## src/rtl/tdm_demux2.sv

```systemverilog
// tdm_demux2: two-channel TDM demultiplexer with A/B pairing FSM and sticky order error
module tdm_demux2 #(
    parameter int WIDTH      = 4,
    parameter bit AUTO_START = 1'b0
) (
    input  logic             clk,
    input  logic             rst,
    input  logic             E,
    input  logic             S,
    input  logic             auto,
    input  logic [WIDTH-1:0] Y,
    input  logic             clr_err,
    output logic [WIDTH-1:0] A,
    output logic [WIDTH-1:0] B,
    output logic             a_vld,
    output logic             b_vld,
    output logic             pair_vld,
    output logic             seq_err,
    output logic             next_ch
);
    localparam logic [1:0] EMPTY  = 2'd0;
    localparam logic [1:0] HAVE_A = 2'd1;
    localparam logic [1:0] HAVE_B = 2'd2;
    logic [1:0] r_st;
    logic       w_ch;
    logic       w_rep;
    logic       w_pair;
    assign w_ch   = auto ? next_ch : S;
    assign w_rep  = E && ((r_st == HAVE_A && !w_ch) || (r_st == HAVE_B && w_ch));
    assign w_pair = E && ((r_st == HAVE_A && w_ch) || (r_st == HAVE_B && !w_ch));
    always_ff @(posedge clk or posedge rst) begin
        if (rst) begin
            A        <= '0;
            B        <= '0;
            a_vld    <= 1'b0;
            b_vld    <= 1'b0;
            pair_vld <= 1'b0;
            seq_err  <= 1'b0;
            next_ch  <= AUTO_START;
            r_st     <= EMPTY;
        end else begin
            a_vld    <= E & ~w_ch;
            b_vld    <= E & w_ch;
            pair_vld <= w_pair;
            // set has priority over clear
            seq_err  <= w_rep | (seq_err & ~clr_err);
            if (E) begin
                if (w_ch) B <= Y;
                else      A <= Y;
                next_ch <= ~w_ch;
                r_st    <= w_pair ? EMPTY : (w_ch ? HAVE_B : HAVE_A);
            end
        end
    end
endmodule
```

## config.mk

```make
export PLATFORM = ihp-sg13g2
export DESIGN_NAME = tdm_demux2
export DESIGN_NICKNAME = d
export VERILOG_FILES = /design/src/rtl/tdm_demux2.sv
export SDC_FILE = /design/constraint.sdc
export NUM_CORES = 1
export LEC_CHECK = 0
export BUFFER_PORTS_ARGS = -buffer_cell sg13g2_buf_2
export CAP_MARGIN = 25
export CORE_AREA = 20 20 83 86
export DETAILED_ROUTE_END_ITERATION = 10
export DIE_AREA = 0 0 103 106
export PLACE_DENSITY = 0.59
export SLEW_MARGIN = 20
export SYNTH_ARGS = -nofsm -noshare
export SYNTH_HDL_FRONTEND = slang
export SYNTH_SLANG_ARGS = --single-unit
```

## constraint.sdc

```tcl
create_clock -name clk -period 1.1 [get_ports clk]
set_input_delay 0.055 -clock clk [delete_from_list [all_inputs] [get_ports clk]]
set_output_delay 0.055 -clock clk [all_outputs]
set_load 0.02 [all_outputs]
```

==> results of run 1 <==
-- worst paths after layout --
path                                     startpoint  slack, ns  cells after the start                  end
min in group asynchronous                       rst       0.27                      2     B[1]$_DFFE_PP0P_
worst min-delay path                              E       0.06                      2  r_st[0]$_DFFE_PP0P_
worst max register to register  next_ch$_DFFE_PP0P_       0.24                      3     A[2]$_DFFE_PP0P_
max in group asynchronous                       rst       0.65                      3     A[0]$_DFFE_PP0P_
worst max-delay path            next_ch$_DFFE_PP0P_       0.24                      3     A[2]$_DFFE_PP0P_
worst min register to register  r_st[0]$_DFFE_PP0P_       0.32                      2  r_st[0]$_DFFE_PP0P_
-- per-layer routing --
layer | track usage (%) | up-vias | wire length (um)
Metal1 | - | 215 | -
Metal2 | 7.13 | 172 | 1090
Metal3 | 4.11 | 0 | 885
Metal4 | 0 | 0 | 0
Metal5 | 0 | - | 0
-- flip-flops by register name, indices dropped and copies added (netlist names) --
| register | flops |
|---|---|
| A | 4 |
| B | 4 |
| r_st | 2 |
| a_vld | 1 |
| b_vld | 1 |
| next_ch | 1 |
| pair_vld | 1 |
| seq_err | 1 |
-- cells in the final DEF (no fill, tap or decap) --
cell,netlist,final
nand2_2,1,1
mux2_2,2,2
buf_2,0,27
inv_1,4,5
o21ai_1,1,1
nor2_2,1,1
nand2b_1,1,1
dfrbpq_1,15,15
mux2_1,8,8
buf_4,0,1
a21oi_1,3,3
nor2b_1,4,4
nand2_1,1,1
a21o_1,2,2
-- cells by family (layout without fill, tap and decap cells) --
group	after synthesis	in the layout	share of synthesized area [%]
AO/OA/AOI/OAI	6	6	5.72
flip-flops	15	15	68.2
buffers and inverters	4	33	2.02
AND/OR/NAND/NOR	8	8	6.90
multiplexers	10	10	17.2
-- per-stage QoR --
stage | std cells | worst slack [ns] | util, %
after CTS | 72 | 0.223 | 35.6
after floorplan | 43 | 0.267 | -
after global placement | 66 | 0.290 | 34.2
after detailed placement | 66 | 0.228 | 34.2
after global routing | 72 | 0.177 | 35.6
final | 72 | 0.235 | 35.6
-- layout make-up --
cell class                      count  area [um^2]
Timing Repair Buffer               23          214
Multi-Input combinational cell     24          321
Fill cell                         247         2430
Sequential cell                    15          735
Inverter                            4         21.8
Clock inverter                      1         5.44
Clock buffer                        5         45.4
-- power by group through the flow --
stage,Clock [uW],Combinational [uW],Sequential [uW]
after detailed placement,0,248,903
after floorplan,0,102,942
after global routing,234,265,898
after CTS,215,251,892
final,208,245,891
after global placement,0,247,897
-- Yosys cell counts (all sizes together) --
cell and count:
dfrbpq 15, nor2 1, a21oi 3, o21ai 1, mux2 10, nor2b 4
inv 4, nand2 2, nand2b 1, a21o 2
==> impl_metrics.py, run 1 <==
metrics = {
    "status": {
        "outcome": "finished, final reports clean",
    },
    "critical_path": {
        "crit_type": "flop to flop",
        "max_stage_delay_ns": 0.20,
        "path_delay_family": "multiplexers",
        "cp.arrival_ns": 0.92,
        "crit_required_ns": 1.16,
        "cp_cell_sequence": "mux2_2 > nor2_2 > mux2_1",
        "critPathCaptureType": "flop",
        "critPathSlowestCell": "dfrbpq_1",
        "cp.buffers_inverters": 0,
        "start_kind": "flop",
        "crit_path_max_fanout": 7,
    },
    "clock_network": {
        "cts_buffer_depth": 2,
        "h-tree-depth": 2,
        "cts_hold_buf": 0,
        "cts_tree": "done",
        "clk_pin_slew_worst_paths_ns": 0.05,
        "cts_resized": 0,
        "clock-sinks": 15,
        "worstSkewPairLatency_ns": 0.17,
        "cts_setup_buffers": 0,
        "root_buffer": "buf_2",
        "cts_made_buffers": 5,
    },
    "floorplan": {
        "initial_core_util_pct": 28.6,
        "n_tap_cell": 0,
        "coreArea_um2": 3770,
        "io_pins": 23,
        "die_area_um2": 10900,
        "fp.dieW_um": 103,
        "die_height_um": 106,
        "rows": 16,
    },
    "cells_and_area": {
        "syn_to_final_growth_pct": 24.6,
        "drive_gt1_share_pct": 44.4,
        "design_area_um2": 1340,
        "diodes": 0,
        "nets": 83,
    },
    "routing": {
        "antenna_left": 0,
        "first_pass_iters": 2,
        "wl_per_cell_um": 27.4,
        "drc_errors": 0,
        "dr_total_vias": 387,
        "vias_per_cell": 5.38,
        "drt_iter0_drc": 32,
        "routed_wl_um": 1970,
    },
    "timing": {
        "drv_fanout": 0,
        "hold_slack_ns": 0.0570,
        "final_hold_viol_count": 0,
        "period_minus_slack_ns": 0.865,
        "tightestPinTransition_ns": 0.225,
        "fin_setup_tns_ns": 0,
        "setup-violations-final": 0,
        "slew-limit-headroom_pct": 91.0,
        "rsz0062_at_grt": "no",
        "fmax_ghz": 1.16,
        "post-route-period-util_pct": 78.6,
        "skew_ns": 0.00294,
        "slew_viol_final": 0,
    },
    "grt": {
        "grt_usage_pct": 2.70,
        "grt_antenna_before_repair": 0,
        "grt_pass1_vias": 432,
        "grt_pass1_wl_um": 2940,
        "grt-ovfl-total": 0,
        "grt_start_max_net_pins": 9,
    },
    "run": {
        "cap_viol_max_count": 0,
    },
    "placed_design": {
        "gp_congestion": 0.494,
        "dp.final_hpwl_um": 1590,
        "port_buffers": 22,
        "placed_area_um2": 1290,
    },
    "logic_synthesis": {
        "synth_top_area_share_pct": 68.2,
        "ys_ff_latch": 15,
        "synth_area_um2": 1080,
        "synthCells": 43,
        "synth_top_cell_by_area": "dfrbpq_1",
        "yosysSeqAreaShare_pct": 68.2,
        "ys_types": 12,
        "synth-warning-count": 1,
        "syn_area_per_cell_um2": 25.1,
        "syn-num-nets": 53,
        "synth_area_leaders": "dfrbpq_1 68%, mux2_1 13%, mux2_2 3.7%",
    },
    "pwr": {
        "power_leakage_uw": 0.157,
        "vdd_drop_max_v": 0.00294,
        "fin_total_pwr_uw": 1340,
        "swShare_pct": 20.0,
        "seqPwrFrac_pct": 66.3,
        "p_clk_share_pct": 15.5,
        "p_int_uw": 1070,
        "p_switching_uw": 269,
        "p_comb_share_pct": 18.2,
        "p_per_area_nw_per_um2": 1000,
    },
    "worst_hold_path": {
        "hp-class": "primary input to flop",
    },
}
No activity file was read; power rests on OpenSTA's default activity.
==> run 2, diff against run 1 <==
- clock period: 1.1 -> 0.8 ns (I/O delays scaled with it)
==> run 2 against run 1 <==
Effect of this change:
- critical path depth unchanged
- highest routed layer unchanged
- critical path type unchanged
- global-route usage increased by 0.067 points
- worst setup slack got worse by 0.22 ns
- sequential power increased by 37%
- design area increased by 7.4%
- count of clock-buffer cells in the layout increased by 2
- total power increased by 43%
- critical endpoint is now A[0]$_DFFE_PP0P_
==> impl_metrics.py, run 2 (synthesized netlist as in run 1, its figures left out) <==
metrics = {
    "floorplan": {
        "rows": 16,
        "die_height_um": 106,
        "die_area_um2": 10900,
        "io_pins": 23,
        "coreArea_um2": 3770,
        "n_tap_cell": 0,
        "initial_core_util_pct": 28.6,
        "fp.dieW_um": 103,
    },
    "routing": {
        "wl_metal4_um": 0,
        "drc_errors": 0,
        "wl_metal3_um": 880,
        "antenna_left": 0,
        "routed_wl_um": 2020,
        "first_pass_iters": 2,
        "top_layer": "Metal3",
        "vias_per_cell": 5.17,
        "wl_per_cell_um": 25.0,
        "dr_total_vias": 419,
        "drt_iter0_drc": 18,
        "route.layer.metal2.wl_um": 1140,
    },
    "clock_network": {
        "worstSkewPairLatency_ns": 0.18,
        "h-tree-depth": 2,
        "root_buffer": "buf_2",
        "cts_buffer_depth": 2,
        "clk_pin_slew_worst_paths_ns": 0.05,
        "cts_made_buffers": 5,
        "clock-sinks": 15,
        "cts_tree": "done",
    },
    "run": {
        "cap_viol_max_count": 0,
    },
    "critical_path": {
        "cp.arrival_ns": 0.85,
        "r2r-start": "next_ch$_DFFE_PP0P_",
        "cp_cell_sequence": "mux2_2 > nor2_2 > mux2_1",
        "critPathLaunch": "next_ch$_DFFE_PP0P_",
        "r2r-end": "A[0]$_DFFE_PP0P_",
        "crit_type": "flop to flop",
        "critPathSlowestCell": "dfrbpq_2",
        "crit_required_ns": 0.86,
        "crit_path_max_fanout": 6,
        "start_kind": "flop",
        "reg2reg_slack_ns": 0.01,
        "r2r_cells": 3,
        "max_stage_delay_ns": 0.19,
        "critPathCaptureType": "flop",
    },
    "placed_design": {
        "port_buffers": 22,
        "dp_slack_ns": 0.0172,
        "gp_congestion": 0.495,
        "dpl.cell_count": 72,
        "dp.final_hpwl_um": 1570,
    },
    "pwr": {
        "vdd_drop_max_v": 0.00606,
        "swShare_pct": 20.3,
        "seqPwrFrac_pct": 63.8,
        "p_int_uw": 1530,
        "power_leakage_uw": 0.153,
        "fin_total_pwr_uw": 1920,
        "p_per_area_nw_per_um2": 1330,
        "p_comb_share_pct": 19.0,
        "p_clk_share_pct": 17.2,
        "p_switching_uw": 389,
    },
    "worst_hold_path": {
        "whs_path_depth": 2,
        "hp-start": "E",
        "hp-class": "primary input to flop",
        "worstHoldEndpoint": "r_st[0]$_DFFE_PP0P_",
    },
    "timing": {
        "tightestPinTransition_ns": 0.210,
        "rsz0062_at_grt": "yes",
        "period_minus_slack_ns": 0.786,
        "slew-limit-headroom_pct": 91.6,
        "skew_ns": 0.00525,
        "fin_setup_tns_ns": 0,
        "drv_fanout": 0,
        "slew_viol_final": 0,
        "post-route-period-util_pct": 98.2,
        "fmax_ghz": 1.27,
        "setup-violations-final": 0,
        "setup_slack_ns": 0.0144,
        "hold_slack_ns": 0.0298,
        "final_hold_viol_count": 0,
    },
    "cells_and_area": {
        "fill_cells": 247,
        "top_regs": "A: 4 flops, B: 4 flops, r_st: 2 flops",
        "nets": 90,
        "final_cell_mix": "28 x buf_2, 14 x dfrbpq_1, 8 x mux2_1, 7 x buf_1, 5 x inv_1",
        "drive_gt1_share_pct": 44.4,
        "diodes": 0,
        "final_common_cell": "buf_2",
        "syn_to_final_growth_pct": 33.8,
        "fin_cells": 81,
    },
    "grt": {
        "grt_start_max_net_pins": 9,
        "grt_antenna_before_repair": 0,
        "grt_pass1_vias": 459,
        "grt_pass1_wl_um": 3040,
        "grt_usage_pct": 2.76,
        "grt-ovfl-total": 0,
    },
    "status": {
        "outcome": "finished, final reports clean",
    },
}
-- run 2: cell types whose count changed in the layout (fill, tap and decap cells not counted) --
cell and delta:
buf_1 +7, buf_8 +2, a21oi_1 -1, a21oi_2 +1, buf_2 +1, buf_4 -1
dfrbpq_1 -1, dfrbpq_2 +1
-- run 2: how the worst max path moves through the flow --
stage,endpoint,slack (ns)
CTS,B[0]$_DFFE_PP0P_,0.002
floorplan,A[0]$_DFFE_PP0P_,-0.01
finish,A[0]$_DFFE_PP0P_,0.01
global route,A[3]$_DFFE_PP0P_,-0.03
detailed placement,B[0]$_DFFE_PP0P_,0.02
global placement,B[1]$_DFFE_PP0P_,0.02
-- run 2: area by class of cell --
cell class                 count  area, um^2  area share, %
sequential                    15         737           51.1
inverter                       4        21.8           1.51
multi-input combinational     24         327           22.6
timing repair buffer          30         292           20.3
clock buffer                   7        59.9           4.15
clock inverter                 1        5.44          0.377
-- run 2: what timing repair did --
action | in CTS | in global routing
setup endpoints to repair | 0 | 10
setup buffers | 0 | 1
resized for setup | 0 | 3
hold buffers | 0 | 0
-- run 2: critical path, delay by kind of cell, from the launching register on --
family	cells	cell delay, ns
mux	2	0.34
flops	1	0.19
simple gates	1	0.14
-- run 2: routing by layer --
metal,GRT usage (%),up-vias
Metal4,0,0
Metal2,7.49,188
Metal1,-,231
Metal3,4.08,0
Metal5,0,-
-- run 2: power groups by stage --
stage	logic, uW	registers, uW	clock network [uW]
2_1_floorplan	140	1300	0
3_3_place_gp	354	1240	0
3_5_place_dp	356	1240	0
4_1_cts	359	1220	333
5_1_grt	398	1230	365
6_report	365	1220	330
-- run 2: through the flow --
step	cell area, um^2	util (%)
final	1440	38.2
after global routing	1440	38.2
after CTS	1410	37.5
after detailed placement	1350	35.7
after global placement	1350	35.7
after floorplan	1080	-
